**config.mk**
```make
export PLATFORM = asap7
export DESIGN_NAME = decode_issue_arbiter
export DESIGN_NICKNAME = d
export VERILOG_FILES = /design/src/rtl/decode_issue_arbiter.sv
export SDC_FILE = /design/constraint.sdc
export NUM_CORES = 1
export LEC_CHECK = 0
export ABC_AREA = 1
export BUFFER_PORTS_ARGS = -buffer_cell BUFx2_ASAP7_75t_R
export CAP_MARGIN = 25
export CORE_UTILIZATION = 30
export CORNER = BC
export CTS_BUF_LIST = BUFx16f_ASAP7_75t_R
export CTS_CLUSTER_SIZE = 12
export DETAILED_ROUTE_END_ITERATION = 7
export MAX_ROUTING_LAYER = M5
export PLACE_DENSITY_LB_ADDON = 0.2
export SYNTH_ARGS = -nofsm -noshare
export SYNTH_HDL_FRONTEND = slang
export SYNTH_SLANG_ARGS = --single-unit
```
**constraint.sdc**
```tcl
# times in ps, capacitances in fF
create_clock -name clock_i -period 400 [get_ports clock_i]
set_clock_uncertainty 10 [all_clocks]
set_input_delay 60 -clock clock_i [delete_from_list [all_inputs] [get_ports clock_i]]
set_output_delay 60 -clock clock_i [all_outputs]
set_load 1 [all_outputs]
```
**src/rtl/decode_issue_arbiter.sv**
```systemverilog
// Two-thread round-robin issue arbiter in front of a credited decoder.
// Ports: per-thread valid/payload in, ready out; registered issue payload,
// enable, major ID, credit count and sticky credit overflow flag out.
module decode_issue_arbiter #(
  parameter int addressWidth            = 64,
  parameter int instructionWidth        = 32,
  parameter int PidSize                 = 20,
  parameter int TidSize                 = 16,
  parameter int instructionCounterWidth = 64,
  parameter int creditDepth             = 4
) (
  input  logic                               clock_i,
  input  logic                               reset_i,
  input  logic                               t0Valid_i,
  input  logic                               t1Valid_i,
  input  logic [instructionWidth-1:0]        t0Instruction_i,
  input  logic [instructionWidth-1:0]        t1Instruction_i,
  input  logic [addressWidth-1:0]            t0Address_i,
  input  logic [addressWidth-1:0]            t1Address_i,
  input  logic                               t0Is64Bit_i,
  input  logic                               t1Is64Bit_i,
  input  logic [PidSize-1:0]                 t0Pid_i,
  input  logic [PidSize-1:0]                 t1Pid_i,
  input  logic [TidSize-1:0]                 t0Tid_i,
  input  logic [TidSize-1:0]                 t1Tid_i,
  output logic                               t0Ready_o,
  output logic                               t1Ready_o,
  input  logic                               stall_i,
  input  logic                               flush_i,
  input  logic                               creditReturn_i,
  output logic                               enable_o,
  output logic [instructionWidth-1:0]        instruction_o,
  output logic [addressWidth-1:0]            address_o,
  output logic                               is64Bit_o,
  output logic [PidSize-1:0]                 pid_o,
  output logic [TidSize-1:0]                 tid_o,
  output logic [instructionCounterWidth-1:0] majId_o,
  output logic [2:0]                         credits_o,
  output logic                               creditError_o
);

  typedef enum logic {
    RUN   = 1'b0,
    DRAIN = 1'b1
  } state_e;

  localparam logic [2:0] Depth = 3'(creditDepth);

  typedef logic [instructionCounterWidth-1:0] maj_t;

  state_e                      state_q, state_d;
  logic [2:0]                  credits_q, credits_d;
  logic                        err_q, err_d;
  logic                        last_q, last_d;
  maj_t                        cnt_q, cnt_d;
  logic                        en_q, en_d;
  maj_t                        maj_q, maj_d;
  logic [instructionWidth-1:0] ins_q, ins_d;
  logic [addressWidth-1:0]     adr_q, adr_d;
  logic                        b64_q, b64_d;
  logic [PidSize-1:0]          pid_q, pid_d;
  logic [TidSize-1:0]          tid_q, tid_d;

  logic grantable;
  logic pick1;
  logic grant0;
  logic grant1;
  logic grant;

  // last_q=1 means thread 1 won the previous grant.
  always_comb begin
    grantable = (state_q == RUN) &&
                !stall_i &&
                !flush_i &&
                (credits_q != 3'd0) &&
                !reset_i;
    pick1  = t1Valid_i &&
             (!t0Valid_i || !last_q);
    grant1 = grantable && pick1;
    grant0 = grantable && t0Valid_i && !pick1;
    grant  = grant0 | grant1;
  end

  always_comb begin
    credits_d = credits_q;
    err_d     = err_q;
    if (grant && !creditReturn_i) begin
      credits_d = credits_q - 3'd1;
    end else if (!grant && creditReturn_i) begin
      // A return with every credit already home is dropped and flagged.
      if (credits_q == Depth) begin
        err_d = 1'b1;
      end else begin
        credits_d = credits_q + 3'd1;
      end
    end
  end

  always_comb begin
    state_d = state_q;
    unique case (state_q)
      RUN: begin
        if (flush_i) begin
          state_d = DRAIN;
        end
      end
      DRAIN: begin
        if (credits_d == Depth) begin
          state_d = RUN;
        end
      end
      default: state_d = RUN;
    endcase
  end

  always_comb begin
    last_d = last_q;
    cnt_d  = cnt_q;
    en_d   = grant;
    maj_d  = maj_q;
    ins_d  = ins_q;
    adr_d  = adr_q;
    b64_d  = b64_q;
    pid_d  = pid_q;
    tid_d  = tid_q;
    if (grant) begin
      last_d = grant1;
      maj_d  = cnt_q;
      cnt_d  = cnt_q + maj_t'(1);
      unique case (1'b1)
        grant1: begin
          ins_d = t1Instruction_i;
          adr_d = t1Address_i;
          b64_d = t1Is64Bit_i;
          pid_d = t1Pid_i;
          tid_d = t1Tid_i;
        end
        default: begin
          ins_d = t0Instruction_i;
          adr_d = t0Address_i;
          b64_d = t0Is64Bit_i;
          pid_d = t0Pid_i;
          tid_d = t0Tid_i;
        end
      endcase
    end
  end

  always_ff @(posedge clock_i) begin
    if (reset_i) begin
      state_q   <= RUN;
      credits_q <= Depth;
      err_q     <= 1'b0;
      last_q    <= 1'b1;
      cnt_q     <= '0;
      en_q      <= 1'b0;
      maj_q     <= '0;
      ins_q     <= '0;
      adr_q     <= '0;
      b64_q     <= 1'b0;
      pid_q     <= '0;
      tid_q     <= '0;
    end else begin
      state_q   <= state_d;
      credits_q <= credits_d;
      err_q     <= err_d;
      last_q    <= last_d;
      cnt_q     <= cnt_d;
      en_q      <= en_d;
      maj_q     <= maj_d;
      ins_q     <= ins_d;
      adr_q     <= adr_d;
      b64_q     <= b64_d;
      pid_q     <= pid_d;
      tid_q     <= tid_d;
    end
  end

  assign t0Ready_o     = grant0;
  assign t1Ready_o     = grant1;
  assign enable_o      = en_q;
  assign instruction_o = ins_q;
  assign address_o     = adr_q;
  assign is64Bit_o     = b64_q;
  assign pid_o         = pid_q;
  assign tid_o         = tid_q;
  assign majId_o       = maj_q;
  assign credits_o     = credits_q;
  assign creditError_o = err_q;

endmodule

```
# After elaboration in Yosys (flattened, before gate mapping)
# Cells that the tools add are included.
# word_totals
output_inout_bits	204
reg_bits	268
word_cells	52
in_bits	273
# classes
bitwise	3
muxes	11
addsub	3
reduce_logical	21
eq_ne	2
# ops
operator	count
$add A64 B1 Y64 const B	1
$mux W64	1
$mux W32	1
$mux W20	1
$mux W16	1
$logic_and A1 B1 Y1	10
$mux W3	3
$logic_not A1 Y1	8
$eq A3 B3 Y1 const B	2
$add A3 B1 Y3 const B	1
$mux W1	3
$reduce_and A3 Y1	1
$reduce_bool A3 Y1	1
$sub A3 B1 Y3 const B	1
$not A1 Y1	2
$pmux W1 S2	1
$logic_or A1 B1 Y1	1
$or A1 B1 Y1	1

# Depth between registers and ports, before layout
# Gate-level depths: netlist of run 1.
# depth
depth_word	15
depth_mapped	11
ltp_nobuf	11

# Worst setup path after synthesis of run 1
# Ideal clock, no wire load.
# synth_path
path_type	input -> register
startpoint	input port reset_i
endpoint	register cnt_q[18]
setup_slack_ps	150.7
path_buffers	3
required_ps	375.0
t_arrival_ps	224.3
setup_ps	15.0
path_stages	8
path_cell_list	BUFx4f NOR2x1 NAND2x2 AOI211x1 BUFx3 BUFx3 AND5x1 OA21x2
# synth_between
elab_chain_len	5
elab_cells_between_ends	6
cone_classes	bitwise (1); reduce/logical (5)
# synth_rtl
item	line_no	source
start: declaration	13	input logic reset_i,
$logic_not A1 Y1	76	!reset_i;
$logic_and A1 B1 Y1	75	(credits_q != 3'd0) &&
$logic_and A1 B1 Y1 (2 in a row)	80	grant0 = grantable && t0Valid_i && !pick1;
$or A1 B1 Y1	81	grant = grant0 | grant1;
end signal: assignment	168	cnt_q <= cnt_d;
end: declaration	55	maj_t cnt_q, cnt_d;
# Parallel ways exist; a longest one is shown, timed or not.
# A chain may end at the register's enable or synchronous reset.

# Worst setup path in the final report of run 1
# layout_path
startpoint	register state_q
endpoint	register adr_q[58], in the netlist address_o[58]
# layout_between
elab_chain_len	8
elab_cells_between_ends	10
cone_classes	mux (1); bitwise (2); reduce/logical (7)
# layout_rtl
item	line_no	source
start: declaration	51	state_e state_q, state_d;
start signal: assignment	164	state_q <= state_d;
$not A1 Y1 (*)	--	
$logic_and A1 B1 Y1 (*)	72	grantable = (state_q == RUN) &&
$logic_and A1 B1 Y1 (*)	73	!stall_i &&
$logic_and A1 B1 Y1 (*)	74	!flush_i &&
$logic_and A1 B1 Y1 (*)	75	
$logic_and A1 B1 Y1 (2 in a row)	80	
$or A1 B1 Y1	81	
end signal: assignment	172	adr_q <= adr_d;
end: declaration	59	logic [addressWidth-1:0] adr_q, adr_d;
# Every way passes the cells marked *; elsewhere a longest branch is shown, timed or not.

==> results of run 1 <==
where the power goes:
group          leakage [nW]  switching, mW  internal [mW]  total, mW
logic                   101          0.142          0.155      0.298
clock network          8.78          0.412          0.599       1.01
registers              44.0         0.0121           1.07       1.08
total                   154          0.566           1.82       2.39
cell type report:
cell class              instances  area [sq um]
multi-input cells             983          98.8
well taps                     236          6.88
repair buffers                499          37.2
fillers                      3306           408
flip-flops and latches        268          78.1
clock inverters                 2         0.700
clock buffers                  26          8.34
inverters                     298          13.1
cell usage after synthesis, drive strengths merged:
cell	n
AND2	32
AND3	33
AND4	11
AND5	1
AO21	301
AO22	1
AO221	1
AOI21	64
AOI211	4
BUF	113
DFFHQN	268
INV	298
NAND2	84
NAND3	23
NOR2	118
NOR3	16
OA21	112
OA211	136
OAI21	26
OR2	1
OR3	1
OR4	14
XOR2	4
sequential cells by signal (all words and copies together), names as in the netlist:
register       cells
instruction_o     32
last_q             1
cnt_q             64
creditError_o      1
address_o         64
majId_o           64
credits_o          3
is64Bit_o          1
enable_o           1
tid_o             16
state_q            1
pid_o             20
per-layer routing:
metal  GRT usage  share of wire  vias up
M1             -              -     6313
M2         0.216           0.39     8580
M3         0.169           0.43      994
M4        0.0352           0.12      282
M5        0.0282          0.059        0
M6             -              0        0
M7             -              0        -
through the flow:
stage | area [sq um] | util | setup WS (ps)
after detailed placement | 234 | 0.359 | 88.6
after global placement | 234 | 0.359 | 85.9
after floorplan | 198 | - | 151
after CTS | 243 | 0.373 | 97.7
after global routing | 243 | 0.373 | 74.9
final | 243 | 0.373 | 76.6
worst register-to-register path: cells and delay by family, from the launching register on:
kind	cells	stage delay, ps
buffers and inverters	3	61
DFF	1	39
AOI/OAI and AO/OA	3	181
and+or+nand+nor	2	28
how the worst max path moves through the flow:
stage               startpoint       endpoint  slack (ps)  depth (start not counted)
finish                 state_q  address_o[58]          77                          8
global route           state_q  address_o[62]          75                          8
CTS                     last_q      t1Ready_o          98                          5
detailed placement     reset_i        state_q          89                         11
global placement       reset_i        state_q          86                         11
floorplan              reset_i      cnt_q[18]         151                          8
cells by family (layout without fill, tap and decap cells):
logic type	after synthesis	in the layout	synth area share
compound gates	645	645	0.328
buf+inv	411	825	0.109
simple gates	334	334	0.166
flops	268	268	0.394
xor+xnor	4	4	0.00323
==> metrics.txt, run 1 <==
register area share after synthesis=0.394; Row Count=between 90 and 100; Max Cap Viol=0; Die Wd=around 28 microns; DRT Pass-1 Iters=5; DR vias=around 16000; commonest cells after routing, fill and taps aside=BUFx2, AO21x1, INVx1, DFFHQNx1, OA211x2; CORE AREA=between 600 and 700 sq um; CP Data Arrival Time=approximately 370 ps; Worst VDD drop=around 4300 uV; root buf cell=BUFx16f; Worst-Skew Late Latency=around 63 ps; Final ANT Viol Nets=0; relative slew slack=0.0690; dpl cells=~2300; H-tree level count=1; GP Congestion=~0.65; CTS Buf Count=26; Buf+Inv Stages, Crit Path=3; Clk pin slew, worst setup/hold paths=10 ps; CP Class=flip-flop to flip-flop; number of synthesis warnings=1; DR vias/cell=6.99; critical path peak fanout=around 110; routed wl M3=roughly 2600 microns; status=complete, no violations; Final Non-Filler Cells=2312; Die Y=roughly 28 microns; commonest non-fill, non-tap cell in the layout=BUFx2; Final setup viols=0; fmax=3090 MHz; total gr overflow=0; I/O pin total=477; period utilization=0.808; initial DRC count=approximately 370; CP Data Required Time=~450 ps; max incr delay on CP=around 78 ps; Post-Syn Area per Cell=approximately 0.12 sq um; Worst Tran Pin Value=298 ps; die area=roughly 770 sq um; postcts setup bufs=0; clk sinks=268; Total Power=about 2.4 mW; Worst path slowest cell=OA211x2; fraction of layout cells with a size suffix above 1=0.395; number of synthesized register bits=around 270; hold path depth=3; top cells by area, synth=DFFHQNx1, AO21x1, OA211x2; Reg2Reg Setup Slack=between 70 and 80 ps; wire length per cell=2.65 microns; Fin Hold WS=between 20 and 25 ps; Reg2Reg Depth=8; WL M4=roughly 740 microns; launch point of the worst reg-to-reg path=state_q; Tmin final=~320 ps; Worst Min Path Start=t1Address_i[11]; first-pass GRT wire length=roughly 8800 microns; CP Cell Sequence=INVx1 -> NOR2x1 -> NAND2x2 -> AOI211x1 -> BUFx3 -> BUFx6f -> OA211x2 -> AO21x1; CTS tree=done; Cell Area, Synth=slightly below 200 sq um; Area Overhead vs Synth=22.6%; Pwr Density=9830 nW/um^2; post-DP HPWL=around 4600 microns; total nets after synthesis=just under 2000; Final Max Tran Viols=0; area leader, netlist=DFFHQNx1; largest net degree at the start of global routing=110; GRT Overall Usage=0.119; static leakage=154 nW; # DRC=0; number of global-route vias before repair=between 10000 and 15000; clock tree buffer depth=3; port bufs=roughly 480; RSZ-0062 raised after global routing=false; Starting Density=0.305; Final #Nets=between 2000 and 2500; area share of the largest cell type after synthesis=0.394; diodes inserted=0; routed wire length=6130 microns; library cells used by synthesis=30; TNS Setup=0 ps; Top delay family on crit path=compound AO/OA/AOI/OAI gates; CTS resizes=0; Worst setup SP type=flip-flop; Gate Count Post-Synth=1662; DRT M2 WL=2420 microns; Worst Hold Endpoint=address_o[11]; RR Endpoint=address_o[58]; CP endpoint kind=flip-flop; worst hold path type=primary input to flip-flop; Hold Violations, Final=0; hold_buf cts=0
Note: power is estimated with default switching activity, not from simulation.
==> run 2: changes to the inputs <==
==> constraint.sdc (replaced) <==
# times in ps, capacitances in fF
create_clock -name clock_i -period 323 [get_ports clock_i]
set_clock_uncertainty 10 [all_clocks]
set_input_delay 48.45 -clock clock_i [delete_from_list [all_inputs] [get_ports clock_i]]
set_output_delay 48.45 -clock clock_i [all_outputs]
set_load 1 [all_outputs]
==> metrics.txt, run 2 (synthesized netlist as in run 1, its figures left out) <==
fmax=3120 MHz; CTS resizes=0 (unchanged); die area=768 sq um (unchanged); CTS Buf Count=26 (unchanged); status=complete, no violations (unchanged); commonest cells after routing, fill and taps aside=BUFx2, AO21x1, INVx1, DFFHQNx1, OA211x2 (unchanged); Worst Tran Pin Value=174 ps (was 298 ps); CORE AREA=651 sq um (unchanged); clk sinks=268 (unchanged); Final ANT Viol Nets=0 (unchanged); Row Count=94 (unchanged); CP endpoint kind=output port (was flip-flop); Max Cap Viol=0 (unchanged); GRT Overall Usage=0.119 (about the same); I/O pin total=477 (unchanged); # DRC=0 (unchanged); postcts setup bufs=0 (unchanged); worst hold path type=primary input to flip-flop (unchanged); post-DP HPWL=4670 microns (was 4600 microns); commonest non-fill, non-tap cell in the layout=BUFx2 (unchanged); CP Data Arrival Time=262 ps (was 369 ps); Multi-input gate area=98.8 sq um (unchanged); H-tree level count=1 (unchanged); diodes inserted=0 (unchanged); Pwr Density=12200 nW/um^2 (was 9830 nW/um^2); Final Max Tran Viols=0 (unchanged); initial DRC count=344 (was 366); CTS tree=done (unchanged); clock tree buffer depth=3 (unchanged); Fin Hold WS=6.32 ps (was 20.1 ps); Final setup viols=0 (unchanged); Tmin final=roughly 320 ps; Die Wd=27.7 microns (unchanged); DR vias/cell=7.06 (was 6.99); CP Class=flip-flop to output port (was flip-flop to flip-flop); period utilization=0.993; dpl ws=53.4 ps (was 88.6 ps); CP Data Required Time=265 ps (was 446 ps); fraction of layout cells with a size suffix above 1=0.397 (was 0.395); GP Congestion=0.658 (was 0.650); number of global-route vias before repair=14553 (was 14637); RSZ-0062 raised after global routing=false (unchanged); routed wire length=6160 microns (was 6130 microns); Fill cells=3296 (was 3306); total gr overflow=0 (unchanged); TNS Setup=0 ps (unchanged); Final #Nets=2354 (was 2349); Area Overhead vs Synth=22.9% (was 22.6%); Starting Density=0.305 (unchanged); port bufs=476 (unchanged); first-pass GRT wire length=8890 microns (was 8830 microns); largest net degree at the start of global routing=83 (was 110); relative slew slack=0.455 (was 0.0690); Total Power=2.97 mW (was 2.39 mW); root buf cell=BUFx16f (unchanged); Hold Violations, Final=0 (unchanged); Worst setup SP type=flip-flop (unchanged); Worst-Skew Late Latency=63 ps (about the same); hold_buf cts=0 (unchanged); FF/Latch Area=78.1 sq um (unchanged); Worst VDD drop=5790 uV (was 4260 uV); static leakage=155 nW (was 154 nW); Final WS setup=2.11 ps (was 76.6 ps); Clk pin slew, worst setup/hold paths=9 ps (was 10 ps); DR vias=16353 (was 16169); DRT Pass-1 Iters=4 (was 5); wire length per cell=2.66 microns (was 2.65 microns); Die Y=27.7 microns (unchanged); critical path peak fanout=71 (was 109)
-- run 2: cell count changes in the layout (fill, tap and decap cells not counted), sizes merged --
cell	previous run	this run
BUF	525	530
-- run 2: critical path, cell delays in order, from the launching register on --
cell      delay, ps
DFFHQNx1         45
INVx1            15
AOI21x1          22
NAND3x2          31
BUFx6f           27
INVx1            12
BUFx2            17
-- run 2: metal layers --
| metal | vias up | global-route usage | wire length, microns |
|---|---|---|---|
| M1 | 6323 | - | - |
| M2 | 8689 | 0.215 | 2410 |
| M3 | 1074 | 0.173 | 2660 |
| M4 | 267 | 0.0369 | 758 |
| M5 | 0 | 0.0256 | 339 |
| M6 | 0 | - | 0 |
| M7 | - | - | 0 |
-- run 2: final timing paths --
kind / start / to / slack, ps / cells after the start
worst min-delay path: flush_i / state_q / 6 / 5
worst max-delay path: last_q / t1Ready_o / 2 / 6
worst min register to register: majId_o[51] / majId_o[51] / 26 / 1
worst max register to register: cnt_q[7] / cnt_q[40] / 52 / 9
-- run 2: final cells by class --
| type | count | share of cell area |
|---|---|---|
| Clock buffer | 26 | 0.0342 |
| Tap cell | 236 | 0.0282 |
| Clock inverter | 2 | 0.00287 |
| Inverter | 298 | 0.0536 |
| Timing Repair Buffer | 504 | 0.155 |
| Multi-Input combinational cell | 983 | 0.405 |
| Sequential cell | 268 | 0.321 |
-- run 2: power by group --
group	switching (mW)	internal, mW
Clock	0.517	0.741
Combinational	0.177	0.192
Sequential	0.0148	1.32
Total	0.709	2.26
-- run 2: stage by stage --
step	cell area, sq um	utilization	instances
floorplan	198	-	1662
global placement	235	0.361	2289
detailed placement	235	0.361	2289
CTS	244	0.374	2317
global route	244	0.374	2317
finish	244	0.374	2317
==> run 3: changes to the inputs <==
--- a/config.mk
+++ b/config.mk
@@ -10,7 +10,7 @@
 export CAP_MARGIN = 25
 export CORE_UTILIZATION = 30
 export CORNER = BC
-export CTS_BUF_LIST = BUFx16f_ASAP7_75t_R
+export CTS_BUF_LIST = BUFx4_ASAP7_75t_R
 export CTS_CLUSTER_SIZE = 12
 export DETAILED_ROUTE_END_ITERATION = 7
 export MAX_ROUTING_LAYER = M5
==> metrics.txt, run 3 (synthesized netlist as in run 1, its figures left out) <==
status=complete, no violations (unchanged); sequential power share=0.477 (was 0.451); combinational share of power=0.153 (was 0.125); die area=768 sq um (unchanged); Die Wd=27.7 microns (unchanged); fmax=3200 MHz (was 3120 MHz); Tmin final=313 ps (was 321 ps); root buf cell=BUFx4 (was BUFx16f); CORE AREA=651 sq um (unchanged); CP endpoint kind=output port (unchanged); static leakage=162 nW (was 155 nW); diodes inserted=0 (unchanged); worst hold path type=primary input to flip-flop (unchanged); Placed Area=235 sq um (unchanged); CP Data Arrival Time=254 ps (was 262 ps); CTS tree=done (unchanged); wire length per cell=2.46 microns (was 2.66 microns); H-tree level count=2 (was 1); Hold Violations, Final=0 (unchanged); clk sinks=268 (unchanged); WL M4=761 microns (was 758 microns); dpl cells=2289 (unchanged); Pwr Density=10800 nW/um^2 (was 12200 nW/um^2); Worst Tran Pin Value=158 ps (was 174 ps); largest net degree at the start of global routing=83 (unchanged); Die Y=27.7 microns (unchanged); Internal=2.09 mW (was 2.26 mW); Final Max Tran Viols=0 (unchanged); # DRC=0 (unchanged); Final ANT Viol Nets=0 (unchanged); first-pass GRT wire length=9180 microns (was 8890 microns); grt peak-use layer=M2 (unchanged); clock tree buffer depth=3 (unchanged); Max Cap Viol=0 (unchanged); Final #Nets=2592 (was 2354); CP Class=flip-flop to output port (unchanged); Worst-Skew Late Latency=76 ps (was 63 ps); Final Util=0.397 (was 0.374); Worst VDD drop=2490 uV (was 5790 uV); Area Overhead vs Synth=30.4% (was 22.9%); Sw Share=0.252 (was 0.239); I/O pin total=477 (unchanged); Reg2Reg Setup Slack=50 ps (was 52 ps); post-DP HPWL=4670 microns (unchanged); Worst setup SP type=flip-flop (unchanged); M3 GRT Util=0.177 (was 0.173); Final Non-Filler Cells=2588 (was 2317); fraction of layout cells with a size suffix above 1=0.466 (was 0.397); TNS Setup=0 ps (unchanged); routed wire length=6360 microns (was 6160 microns); GRT M4 Usage=0.0356 (was 0.0369); total gr overflow=0 (unchanged); Row Count=94 (unchanged); M2 GRT Util=0.221 (was 0.215); DR vias=17457 (was 16353); relative slew slack=0.507 (was 0.455); CTS Buf Count=50 (was 26); commonest cells after routing, fill and taps aside=BUFx2, AO21x1, INVx1, DFFHQNx1, OA211x2 (unchanged); number of global-route vias before repair=15705 (was 14553); routed wl M3=2780 microns (was 2660 microns); port bufs=476 (unchanged); DR vias/cell=6.75 (was 7.06); initial DRC count=363 (was 344); commonest non-fill, non-tap cell in the layout=BUFx2 (unchanged); NetSw=0.704 mW (was 0.709 mW); fin area=259 sq um (was 244 sq um); period utilization=0.968 (was 0.993); GRT Overall Usage=0.123 (was 0.119); critical path peak fanout=71 (unchanged); GP Congestion=0.658 (unchanged); Fin Hold WS=6.44 ps (was 6.32 ps); Clk pin slew, worst setup/hold paths=13 ps (was 9 ps); Final setup viols=0 (unchanged); DRT M2 WL=2460 microns (was 2410 microns); Starting Density=0.305 (unchanged); Clock power frac=0.370 (was 0.424); DRT Pass-1 Iters=4 (unchanged); CP Data Required Time=265 ps (about the same)
run 3: cell count changes in the layout (fill, tap and decap cells not counted), sizes merged:
cell,before,now
BUF,530,790
INV,298,311
CKINVDC,2,0
run 3: through the flow:
step | power [mW] | setup WS, ps
floorplan | 1.59 | 85.2
global placement | 1.74 | 57.1
detailed placement | 1.74 | 53.4
CTS | 2.80 | 1.07
global route | 2.88 | -1.43
finish | 2.79 | 10.4
run 3: critical path: stages, from the launching register on:
cell      delay, ps
DFFHQNx1         49
NAND3x1          32
NAND3x2          15
BUFx10           24
INVx1            15
BUFx2            16
run 3: path summary, 6_finish.rpt:
| path | start | endpoint | depth (start not counted) |
|---|---|---|---|
| worst max-delay path | credits_o[0] | t1Ready_o | 5 |
| worst min-delay path | t0Address_i[59] | address_o[59] | 4 |
| worst max register to register | credits_o[2] | address_o[15] | 7 |
| worst min register to register | majId_o[51] | majId_o[51] | 1 |
run 3: power by group through the flow:
stage,clock network [mW],logic (mW),registers [mW]
5_1_grt,1.10,0.447,1.33
3_3_place_gp,0,0.369,1.37
4_1_cts,1.06,0.416,1.33
2_1_floorplan,0,0.225,1.37
6_report,1.03,0.428,1.33
3_5_place_dp,0,0.370,1.37
run 3: per-layer routing:
| metal | vias up | part of all wire |
|---|---|---|
| M1 | 6832 | - |
| M2 | 9130 | 0.39 |
| M3 | 1177 | 0.44 |
| M4 | 318 | 0.12 |
| M5 | 0 | 0.055 |
| M6 | 0 | 0 |
| M7 | - | 0 |
run 3: cell type report:
class                           count  area (sq um)
Clock inverter                     13         0.802
Multi-Input combinational cell    983          98.8
Timing Repair Buffer              718          53.6
Inverter                          298          13.1
Sequential cell                   268          78.1
Fill cell                        3302           392
Clock buffer                       72          7.35
Tap cell                          236          6.88
run 3: what timing repair did:
| action | CTS | global route |
|---|---|---|
| setup buffers | 0 | 5 |
| hold buffers | 163 | 46 |
| pin swaps | 1 | 3 |
| endpoints found under the setup margin | 1 | 1 |
| resized for setup | 2 | 0 |
| hold endpoints to repair | 142 | 35 |
